--- config.mk ---
export PLATFORM = asap7
export DESIGN_NAME = mem_arbiter
export DESIGN_NICKNAME = d
export VERILOG_FILES = /design/src/rtl/mem_arb_pkg.sv /design/src/rtl/arb_port_latch.sv /design/src/rtl/mem_arbiter.sv
export SDC_FILE = /design/constraint.sdc
export NUM_CORES = 1
export LEC_CHECK = 0
export CAP_MARGIN = 15
export CORE_MARGIN = 2.5
export CORE_UTILIZATION = 55
export CORNER = BC
export DETAILED_ROUTE_END_ITERATION = 8
export DONT_BUFFER_PORTS = 1
export PLACE_DENSITY = 0.7
export SLEW_MARGIN = 40
export SYNTH_ARGS = -nofsm -noshare
export SYNTH_HDL_FRONTEND = slang
export SYNTH_SLANG_ARGS = --single-unit
--- constraint.sdc ---
# times in ps, capacitances in fF
create_clock -name clk -period 285 [get_ports clk]
set_input_delay 42.75 -clock clk [delete_from_list [all_inputs] [get_ports clk]]
set_output_delay 42.75 -clock clk [all_outputs]
set_load 5 [all_outputs]
--- src/rtl/mem_arb_pkg.sv ---
// Shared types for the instruction/data memory arbiter: FSM state encoding and
// port selection.
package mem_arb_pkg;

  typedef enum logic [2:0] {
    StIdle  = 3'd0,
    StDReq  = 3'd1,
    StDWait = 3'd2,
    StIReq  = 3'd3,
    StIWait = 3'd4
  } arb_state_e;

  typedef enum logic {
    PortInst = 1'b0,
    PortData = 1'b1
  } arb_port_e;

  // Which requester owns the bus in a given state (IDLE reports inst, unused there).
  function automatic arb_port_e state_port(arb_state_e st);
    return (st == StDReq || st == StDWait) ? PortData : PortInst;
  endfunction

endpackage

--- src/rtl/arb_port_latch.sv ---
// Per-requester completion flag and response register; the response holds
// until the next read for this port overwrites it.
module arb_port_latch #(
  parameter int unsigned DataW = 32
) (
  input  logic             clk_i,
  input  logic             rst_ni,
  input  logic             set_i,
  input  logic             clear_i,
  input  logic             capture_en_i,
  input  logic [DataW-1:0] rdata_i,
  output logic             done_o,
  output logic [DataW-1:0] rdata_o
);

  logic             done_q, done_d;
  logic [DataW-1:0] rdata_q, rdata_d;

  always_comb begin
    done_d  = done_q;
    rdata_d = rdata_q;
    if (set_i) begin
      done_d = 1'b1;
    end else if (clear_i) begin
      done_d = 1'b0;
    end
    if (set_i && capture_en_i) begin
      rdata_d = rdata_i;
    end
  end

  always_ff @(posedge clk_i or negedge rst_ni) begin
    if (!rst_ni) begin
      done_q  <= 1'b0;
      rdata_q <= '0;
    end else begin
      done_q  <= done_d;
      rdata_q <= rdata_d;
    end
  end

  assign done_o  = done_q;
  assign rdata_o = rdata_q;

endmodule

--- src/rtl/mem_arbiter.sv ---
// Serialises MIPS instruction-fetch and data accesses onto one single-outstanding
// memory bus, data first, and stalls the pipeline until every request is served.
module mem_arbiter
  import mem_arb_pkg::*;
#(
  parameter int unsigned ADDR_W = 32,
  parameter int unsigned DATA_W = 32
) (
  input  logic                clk,
  input  logic                rst,
  input  logic                inst_req,
  input  logic [ADDR_W-1:0]   inst_addr,
  output logic [DATA_W-1:0]   inst_rdata,
  input  logic                data_req,
  input  logic [DATA_W/8-1:0] data_wen,
  input  logic [ADDR_W-1:0]   data_addr,
  input  logic [DATA_W-1:0]   data_wdata,
  output logic [DATA_W-1:0]   data_rdata,
  input  logic                flush,
  output logic                stall,
  output logic                mem_req,
  output logic                mem_wr,
  output logic [DATA_W/8-1:0] mem_wstrb,
  output logic [ADDR_W-1:0]   mem_addr,
  output logic [DATA_W-1:0]   mem_wdata,
  input  logic                mem_addr_ok,
  input  logic [DATA_W-1:0]   mem_rdata,
  input  logic                mem_data_ok
);

  arb_state_e          state_q, state_d;
  logic [ADDR_W-1:0]   addr_q, addr_d;
  logic [DATA_W-1:0]   wdata_q, wdata_d;
  logic [DATA_W/8-1:0] wstrb_q, wstrb_d;
  logic                wr_q, wr_d;
  logic                orphan_q, orphan_d;

  logic inst_done, data_done;
  logic in_wait, pending_inst, pending_data, served, latch_clear;

  assign in_wait      = (state_q == StDWait) || (state_q == StIWait);
  assign pending_inst = inst_req & ~inst_done;
  assign pending_data = data_req & ~data_done;
  // A flushed transaction still owns the bus until its data_ok arrives.
  assign stall        = rst & ~flush & (pending_inst | pending_data | (orphan_q & in_wait));
  assign served       = in_wait & mem_data_ok & ~orphan_q & ~flush;
  assign latch_clear  = ~stall | flush;

  always_comb begin
    state_d  = state_q;
    addr_d   = addr_q;
    wdata_d  = wdata_q;
    wstrb_d  = wstrb_q;
    wr_d     = wr_q;
    orphan_d = orphan_q;
    unique case (state_q)
      StIdle: begin
        orphan_d = 1'b0;
        if (!flush && pending_data) begin
          state_d = StDReq;
          addr_d  = data_addr;
          wdata_d = data_wdata;
          wstrb_d = data_wen;
          wr_d    = |data_wen;
        end else if (!flush && pending_inst) begin
          state_d = StIReq;
          addr_d  = inst_addr;
          wdata_d = '0;
          wstrb_d = '0;
          wr_d    = 1'b0;
        end
      end
      StDReq, StIReq: begin
        if (mem_addr_ok) begin
          state_d  = (state_q == StDReq) ? StDWait : StIWait;
          orphan_d = flush;
        end else if (flush) begin
          state_d = StIdle;
        end
      end
      StDWait, StIWait: begin
        if (flush) orphan_d = 1'b1;
        if (mem_data_ok) begin
          state_d  = StIdle;
          orphan_d = 1'b0;
          // Chain straight into a waiting fetch to avoid an idle bubble.
          if (state_q == StDWait && !orphan_q && !flush && pending_inst) begin
            state_d = StIReq;
            addr_d  = inst_addr;
            wdata_d = '0;
            wstrb_d = '0;
            wr_d    = 1'b0;
          end
        end
      end
      default: state_d = StIdle;
    endcase
  end

  always_ff @(posedge clk or negedge rst) begin
    if (!rst) begin
      state_q  <= StIdle;
      addr_q   <= '0;
      wdata_q  <= '0;
      wstrb_q  <= '0;
      wr_q     <= 1'b0;
      orphan_q <= 1'b0;
    end else begin
      state_q  <= state_d;
      addr_q   <= addr_d;
      wdata_q  <= wdata_d;
      wstrb_q  <= wstrb_d;
      wr_q     <= wr_d;
      orphan_q <= orphan_d;
    end
  end

  assign mem_req   = (state_q == StDReq) || (state_q == StIReq);
  assign mem_wr    = wr_q;
  assign mem_wstrb = wstrb_q;
  assign mem_addr  = addr_q;
  assign mem_wdata = wdata_q;

  arb_port_latch #(
    .DataW (DATA_W)
  ) u_inst_latch (
    .clk_i        (clk),
    .rst_ni       (rst),
    .set_i        (served && state_port(state_q) == PortInst),
    .clear_i      (latch_clear),
    .capture_en_i (1'b1),
    .rdata_i      (mem_rdata),
    .done_o       (inst_done),
    .rdata_o      (inst_rdata)
  );

  arb_port_latch #(
    .DataW (DATA_W)
  ) u_data_latch (
    .clk_i        (clk),
    .rst_ni       (rst),
    .set_i        (served && state_port(state_q) == PortData),
    .clear_i      (latch_clear),
    .capture_en_i (~wr_q),
    .rdata_i      (mem_rdata),
    .done_o       (data_done),
    .rdata_o      (data_rdata)
  );

endmodule

==> flow_summary.ini, run 1 <==
[floorplanning]
rows = 48
coreArea_um2 = 173
io_pins = 274
chipWidth_um = 18.4
start_util_pct = 57.3
die-area_um2 = 339
die_h_um = 18.4

[clocking]
clk_transition_reported_paths_ps = 12
ctsLongestPathBuffers = 2
postCtsHoldBufs = 143
post-cts-setup-buffers = 0
clkLatencyLatePin_ps = 61
tritoncts = built
clock-sinks = 139
htreeDepth = 4
root_buffer = BUFx4
cts_made_buffers = 17

[worst_setup_path]
startpoint_type = flip-flop
cp.required_ps = 242
crit_fanout = 12
reg2reg_depth = 6
r2r_start = state_q[1]
arrival_ps = 233
path_class = flip-flop to primary output
worstSetupEndpointType = primary output
timing.rr.end = mem_wr
ff2ff_setup_slack_ps = 28

[detailed_routing]
drt-initial-drc-count = 213
avgRoutedWirePerCell_um = 2.48
drt.antenna.violating_nets = 0
firstDrtPassIters = 6
avgViaCountPerCell = 6.89
wl_mm = 2.73
drc = 0
vias = 7592

[placed_design]
dpl.hpwl_mm = 1.97
dpl_cell_area_um2 = 106
gp_congestion = 0.580
port_buffers = 0

[synth]
synth.yosys.seq_area_share_pct = 53.2
syn_area_per_cell_um2 = 0.142
ys.flop_type = DFFASRHQNx1
syn_inst = 699
yosysTopAreaCell = DFFASRHQNx1
synth_top_area_share_pct = 53.2
ys_ff_latch = 139
yosys_warnings = 1
synthArstFlopShare_pct = 100
ys_types = 33
synthTopCellsByArea = DFFASRHQNx1, NAND2x1, AND4x1, AO21x1, INVx1
syn_area_um2 = 99.1

[global_route]
grt_pass1_wl_mm = 4.00
grt_overflow_total = 0
grt_use_total_pct = 9.28
first_global_vias = 7089
grt_max_degree = 140

[worst_hold_path]
hold_end = mem_wdata[31]
min_path_cells = 3
hold_class = primary input to flip-flop
holdCritStartpoint = data_wdata[31]

[power]
p_leak_nw = 62.1
vdd_ir_drop_max_mv = 8.23
power_density_nw_per_um2 = 34300

[sta]
final_max_slew_viol_count = 0
fmax_ghz = 3.62
min_period_ps = 276
maxSlewHeadroom_pct = 58.9
fin_crit_sh_pct = 96.8
finalHoldViolCount = 0
clock-skew-final_ps = 4.04
rsz0062_at_grt = false
worst_slew_pin_slew_ps = 132
setup_viol = 0
finalSetupTns_ps = 0

[finish]
most-common-layout-cells = BUFx2, INVx1, DFFASRHQNx1, TIEHIx1, NAND2x1
antennaDiodeCount = 0
drive_gt1_share_pct = 26.1
utilization_pct = 71.9
fin_nets = 1134
fillCellCount = 802
area_delta_synth_final_pct = 25.4
fin_area_um2 = 124
layout_commonest_cell = BUFx2

[run_status]
status = finished clean

[flow_run]
drv_cap = 0
-- sequential cells by signal, summed over array words and instances (netlist names) --
name	cells
mem_addr	32
mem_wdata	32
mem_wr	1
mem_wstrb	4
orphan_q	1
state_q	3
u_data_latch.done_o	1
u_data_latch.rdata_o	32
u_inst_latch.done_o	1
u_inst_latch.rdata_o	32
-- power breakdown --
group	internal, W	leakage [nW]	switching [W]
Combinational	0.000676	41.3	0.00134
Sequential	0.00126	16.2	0.000254
Clock	0.000438	4.61	0.000300
Total	0.00237	62.1	0.00190
-- how the worst max path moves through the flow --
stage / from / endpoint / slack, ps / cells after the start
floorplan: state_q[2] / u_data_latch.rdata_o[10] / 87 / 6
global placement: state_q[2] / state_q[1] / 53 / 6
detailed placement: state_q[2] / state_q[1] / 46 / 6
CTS: state_q[2] / stall / 7 / 4
global route: state_q[2] / stall / 0.9 / 4
finish: state_q[2] / stall / 9 / 4
-- metrics by stage --
stage / instances / setup slack (ps) / hold WS, ps / power [W]
after floorplan: 837 / 87.1 / 25.8 / 0.00319
after global placement: 900 / 52.9 / 33.7 / 0.00334
after detailed placement: 900 / 46.4 / 34.4 / 0.00337
after CTS: 1073 / 6.75 / 0.260 / 0.00426
after global routing: 1102 / 0.907 / 0.00453 / 0.00439
final: 1102 / 8.99 / 2.67 / 0.00427
-- logic make-up (layout without fill, tap and decap cells) --
logic type      count (synthesis)  in the layout  synth area share [%]
buf+inv                       190            359                  10.5
other cells                     1            139                0.0441
compound gates                148            148                  15.2
flops                         139            139                  53.2
fa+ha+maj                       1              1                 0.132
xor+xnor                        2              2                 0.338
simple gates                  218            218                  20.6
-- cells in the mapped netlist (3+ instances only) --
| library cell | count |
|---|---|
| BUFx6f | 7 |
| NOR2x1 | 33 |
| OA21x2 | 33 |
| INVx1 | 139 |
| BUFx3 | 8 |
| AOI21x1 | 33 |
| DFFASRHQNx1 | 139 |
| NAND2x1 | 100 |
| BUFx2 | 34 |
| AND4x1 | 71 |
| OR4x1 | 3 |
| OR3x1 | 3 |
| AO21x1 | 71 |
-- routing by layer --
layer	wire length, um	part of all wire [%]	track usage (%)	vias to the layer above
M7	0	0	0	-
M6	0	0	0	0
M5	224	8.2	4.41	0
M4	476	17	6.84	176
M3	1250	46	18.0	767
M2	776	28	16.6	3964
M1	-	-	-	2685
-- cell type report --
class,instances,area [um^2],share of cell area (%)
Clock buffer,22,4.32,3.47
Clock inverter,8,0.904,0.727
Inverter,140,6.14,4.94
Multi-Input combinational cell,369,36.1,29.0
Sequential cell,139,52.7,42.4
Tap cell,96,2.80,2.25
Tie cell,139,6.08,4.89
Timing Repair Buffer,189,15.3,12.3
-- worst max-delay path, cell delays in order, from the launching register on --
cell         delay (ps)
DFFASRHQNx1          70
XNOR2x2              34
OR3x1                21
AO21x1               22
INVx1                23
Power figures use the tool's default switching activity.
==> inputs of run 2 (changes only) <==
--- a/config.mk
+++ b/config.mk
@@ -15,4 +15,6 @@
 export SLEW_MARGIN = 40
 export SYNTH_ARGS = -nofsm -noshare
 export SYNTH_HDL_FRONTEND = slang
+export SYNTH_HIERARCHICAL = 1
+export SYNTH_MINIMUM_KEEP_SIZE = 0
 export SYNTH_SLANG_ARGS = --single-unit
==> flow_summary.ini, run 2 <==
[detailed_routing]
m4_wirelength_um = 483
drc = 0
wl_mm = 2.90
avgRoutedWirePerCell_um = 2.55
avgViaCountPerCell = 7.05
dr_wl_m3_mm = 1.34
wl_m2_um = 825
vias = 8008
drt-initial-drc-count = 180
drt.antenna.violating_nets = 0
firstDrtPassIters = 4

[synth]
synthTopCellsByArea = DFFASRHQNx1, AO21x2, AOI21x1, INVx1, AO21x1
yosys_warnings = 34
yosysTopAreaCell = DFFASRHQNx1
synthArstFlopShare_pct = 100
syn_inst = 719
ys.flop_type = DFFASRHQNx1
synth_top_area_share_pct = 50.9
syn_area_per_cell_um2 = 0.144
ys_ff_latch = 139
ys_types = 33
yosysMostFrequentCell = INVx1
syn_area_um2 = 104
synth_common_cells = INVx1, DFFASRHQNx1, AO21x2
synth.yosys.seq_area_share_pct = 50.9

[floorplanning]
chipWidth_um = 18.7
start_util_pct = 56.2
die_h_um = 18.7
rows = 50
die-area_um2 = 351
io_pins = 274
coreArea_um2 = 184

[power]
p_leak_nw = 62.3
vdd_ir_drop_max_mv = 8.40
power_density_nw_per_um2 = 33100

[clocking]
tritoncts = built
clock-sinks = 139
clk_transition_reported_paths_ps = 12
root_buffer = BUFx4
ctsLongestPathBuffers = 2
cts_made_buffers = 17
htreeDepth = 4
clkLatencyLatePin_ps = 60

[worst_hold_path]
hold_class = primary input to flip-flop

[placed_design]
gp_congestion = 0.555
port_buffers = 0
dpl.hpwl_mm = 2.02

[finish]
most-common-layout-cells = BUFx2, INVx1, TIEHIx1
fin_nets = 1162
layout_commonest_cell = BUFx2
antennaDiodeCount = 0
fillCellCount = 862
utilization_pct = 69.2
drive_gt1_share_pct = 38.0
area_delta_synth_final_pct = 23.3

[global_route]
first_global_vias = 7605
grt_use_total_pct = 9.59
grt_max_degree = 140
grt_overflow_total = 0
grt_pass1_wl_mm = 4.20

[sta]
rsz0062_at_grt = false
fin_crit_sh_pct = 94.9
clock-skew-final_ps = 2.66
finalHoldViolCount = 0
final_max_slew_viol_count = 0
fmax_ghz = 3.70
maxSlewHeadroom_pct = 63.1
worst_slew_pin_slew_ps = 118
setup_viol = 0
finalSetupTns_ps = 0
min_period_ps = 270

[worst_setup_path]
startpoint_type = flip-flop
cp.required_ps = 242
path_class = flip-flop to primary output
worstSetupEndpointType = primary output
crit_fanout = 12
arrival_ps = 228

[flow_run]
drv_cap = 0

[run_status]
status = finished clean
[run 2: cell families after synthesis]
family                    after synthesis  share of synthesized area [%]
DFF                                   139                           50.9
AOI/OAI and AO/OA                     275                           27.1
buffers and inverters                 207                           12.5
other                                   3                          0.127
and+or+nand+nor                        94                           9.18
xor gates and xnor gates                1                          0.155
[run 2: stage by stage]
stage	worst slack (ps)	power [W]	hold WS, ps	instances	area, um^2
floorplan	77.2	0.00322	25.8	856	110
global placement	47.2	0.00328	33.7	915	108
detailed placement	42.0	0.00330	33.8	915	108
CTS	5.46	0.00421	0.494	1118	126
global route	4.43	0.00435	0.0969	1136	128
finish	14.6	0.00423	3.19	1136	128
[run 2: what timing repair did]
action | CTS | global route
endpoints found under the setup margin | 1 | 1
endpoints found under the hold margin | 275 | 15
hold buffers | 169 | 13
cloned | 0 | 1
setup buffers | 2 | 2
pin swaps | 0 | 1
[run 2: per-layer routing]
layer	GRT usage (%)	share of wire, %	vias up
M1	-	-	2837
M2	17.2	28	4211
M3	18.7	46	773
M4	6.32	17	187
M5	5.21	8.5	0
M6	0	0	0
M7	0	0	-
[run 2: worst paths after layout]
| kind | cells past startpoint | startpoint | to | slack, ps |
|---|---|---|---|---|
| setup / recovery | 5 | state_q[2] | stall | 15 |
| setup reg to reg | 7 | state_q[1] | mem_wdata[5] | 38 |
| max in group asynchronous | 5 | rst | mem_addr[9] | 181 |
| min in group asynchronous | 4 | rst | u_data_latch/rdata_o[8] | 15 |
| hold reg to reg | 2 | u_inst_latch/done_o | u_inst_latch/done_o | 50 |
| hold / removal | 3 | data_wdata[9] | mem_wdata[9] | 3 |
[run 2: critical path, stage by stage (launching register included)]
cell,delay [ps]
DFFASRHQNx1,44
XOR2x2,36
NAND2x2,19
OA21x2,23
OR3x1,27
INVx2,15
[run 2: power by group]
part           switching, W  leakage, nW  internal, W  total (W)
sequential         0.000173         16.2      0.00118    0.00135
combinational       0.00133         41.3     0.000774    0.00211
clock              0.000297         4.89     0.000471   0.000768
[run 2: cell type report]
| type | instances | area, um^2 | share of cell area, % |
|---|---|---|---|
| inverters | 147 | 6.50 | 5.09 |
| clock buffers | 25 | 4.74 | 3.71 |
| tie cells | 140 | 6.12 | 4.80 |
| flip-flops and latches | 139 | 52.7 | 41.3 |
| repair buffers | 207 | 16.3 | 12.7 |
| clock inverters | 7 | 0.612 | 0.480 |
| well taps | 100 | 2.92 | 2.28 |
| multi-input cells | 371 | 37.9 | 29.6 |
==> inputs of run 3 (changes only) <==
--- a/config.mk
+++ b/config.mk
@@ -6,12 +6,15 @@
 export NUM_CORES = 1
 export LEC_CHECK = 0
 export CAP_MARGIN = 15
+export CELL_PAD_IN_SITES_DETAIL_PLACEMENT = 1
+export CELL_PAD_IN_SITES_GLOBAL_PLACEMENT = 2
 export CORE_MARGIN = 2.5
-export CORE_UTILIZATION = 55
+export CORE_UTILIZATION = 43
 export CORNER = BC
+export CTS_CLUSTER_DIAMETER = 40
 export DETAILED_ROUTE_END_ITERATION = 8
 export DONT_BUFFER_PORTS = 1
-export PLACE_DENSITY = 0.7
+export PLACE_DENSITY = 0.83
 export SLEW_MARGIN = 40
 export SYNTH_ARGS = -nofsm -noshare
 export SYNTH_HDL_FRONTEND = slang
==> flow_summary.ini, run 3 (synthesis gave the netlist of run 2 again) <==
[sta]
min_period_ps = 274
finalHoldViolCount = 0
setup_viol = 0
finalSetupTns_ps = 0
worst_slew_pin_slew_ps = 123
fmax_ghz = 3.65
final_max_slew_viol_count = 0
rsz0062_at_grt = false
clock-skew-final_ps = 3.46
fin_crit_sh_pct = 96.3
maxSlewHeadroom_pct = 61.6

[global_route]
grt_overflow_total = 0
m3_usage_pct = 16.6
grt_pass1_wl_mm = 4.62
grt_use_total_pct = 8.73
first_global_vias = 7779
grtUsagem4_pct = 6.24
grt_max_degree = 140
grt.busiest_layer = M3
grtUsagem2_pct = 15.6

[worst_setup_path]
crit_chain = XOR2x2, NAND2x2, OA21x2, OR3x1, INVx1
worstSetupEndpointType = primary output
reg2reg_depth = 8
slowest_delay_ps = 47
path_class = flip-flop to primary output
arrival_ps = 232
crit_fanout = 13
startpoint_type = flip-flop
cp.required_ps = 242
slowest_stage = DFFASRHQNx1

[floorplanning]
start_util_pct = 44.4
chipWidth_um = 20.5
die_h_um = 20.5
coreArea_um2 = 234
rows = 56
die-area_um2 = 421
io_pins = 274

[placed_design]
dpl.hpwl_mm = 2.20
dpl_cell_area_um2 = 108
gp_congestion = 0.544
place_inst = 922
port_buffers = 0

[clocking]
root_buffer = BUFx4
cts_made_buffers = 17
clock-sinks = 139
ctsLongestPathBuffers = 2
clk_transition_reported_paths_ps = 16
tritoncts = built
htreeDepth = 4
clkLatencyLatePin_ps = 61

[finish]
fin_nets = 1171
most-common-layout-cells = BUFx2, INVx1, TIEHIx1
fin_area_um2 = 129
fillCellCount = 1651
layout_commonest_cell = BUFx2
drive_gt1_share_pct = 38.6
antennaDiodeCount = 0
fin_cells = 1157
multi_input_area_um2 = 37.8
seq_area_um2 = 52.7
area_delta_synth_final_pct = 24.5

[detailed_routing]
drt.antenna.violating_nets = 0
wl_mm = 3.22
drt-initial-drc-count = 197
firstDrtPassIters = 4
avgRoutedWirePerCell_um = 2.79
drc = 0
avgViaCountPerCell = 7.01
vias = 8106

[power]
p_leak_nw = 62.3
power_density_nw_per_um2 = 32400
vdd_ir_drop_max_mv = 9.40

[worst_hold_path]
min_path_cells = 3
hold_class = primary input to flip-flop

[run_status]
status = finished clean

[flow_run]
drv_cap = 0
## run 3: metrics by stage
stage / setup WS (ps) / total power (W) / hold WS, ps / utilization [%]
after floorplan: 77.2 / 0.00322 / 25.8 / -
after global placement: 58.5 / 0.00328 / 33.7 / 46.2
after detailed placement: 54.9 / 0.00331 / 33.9 / 46.2
after CTS: 8.27 / 0.00418 / 0.100 / 54.2
after global routing: 0.843 / 0.00430 / -0.520 / 55.2
final: 10.7 / 0.00417 / 1.69 / 55.2
## run 3: power breakdown
group	internal (W)	switching, W
combinational	0.000761	0.00134
sequential	0.00118	0.000170
clock	0.000385	0.000341
total	0.00232	0.00185
## run 3: path summary, 6_finish.rpt
check,start,end,slack [ps]
min in group asynchronous,rst,u_inst_latch/rdata_o[26],12
worst max register to register,state_q[1],mem_wdata[6],29
max in group asynchronous,rst,state_q[1],204
worst min-delay path,data_wdata[7],mem_wdata[7],2
worst min register to register,u_inst_latch/done_o,u_inst_latch/done_o,49
worst max-delay path,state_q[2],stall,11
## run 3: layer usage
layer  wire length [um]  share of wire, %
M7                    0                 0
M6                    0                 0
M5                  261               8.1
M2                  970                30
M3                 1490                46
M4                  498                15
## run 3: what timing repair did
item	CTS	global route
setup buffers	2	0
endpoints found under the setup margin	1	0
hold endpoints to repair	276	26
hold buffers	175	24
## run 3: cell type report
type | count | share of cell area (%)
multi-input cells | 370 | 29.3
well taps | 112 | 2.53
clock inverters | 13 | 1.50
tie cells | 140 | 4.75
repair buffers | 217 | 13.2
clock buffers | 19 | 2.80
flip-flops and latches | 139 | 40.9
inverters | 147 | 5.03
## run 3: critical path: cells and delay by family, from the launching register on
kind                      cells  cell delay, ps
AOI/OAI and AO/OA             1              23
xor gates and xnor gates      1              33
buffers and inverters         1              22
DFF                           1              47
and+or+nand+nor               2              43
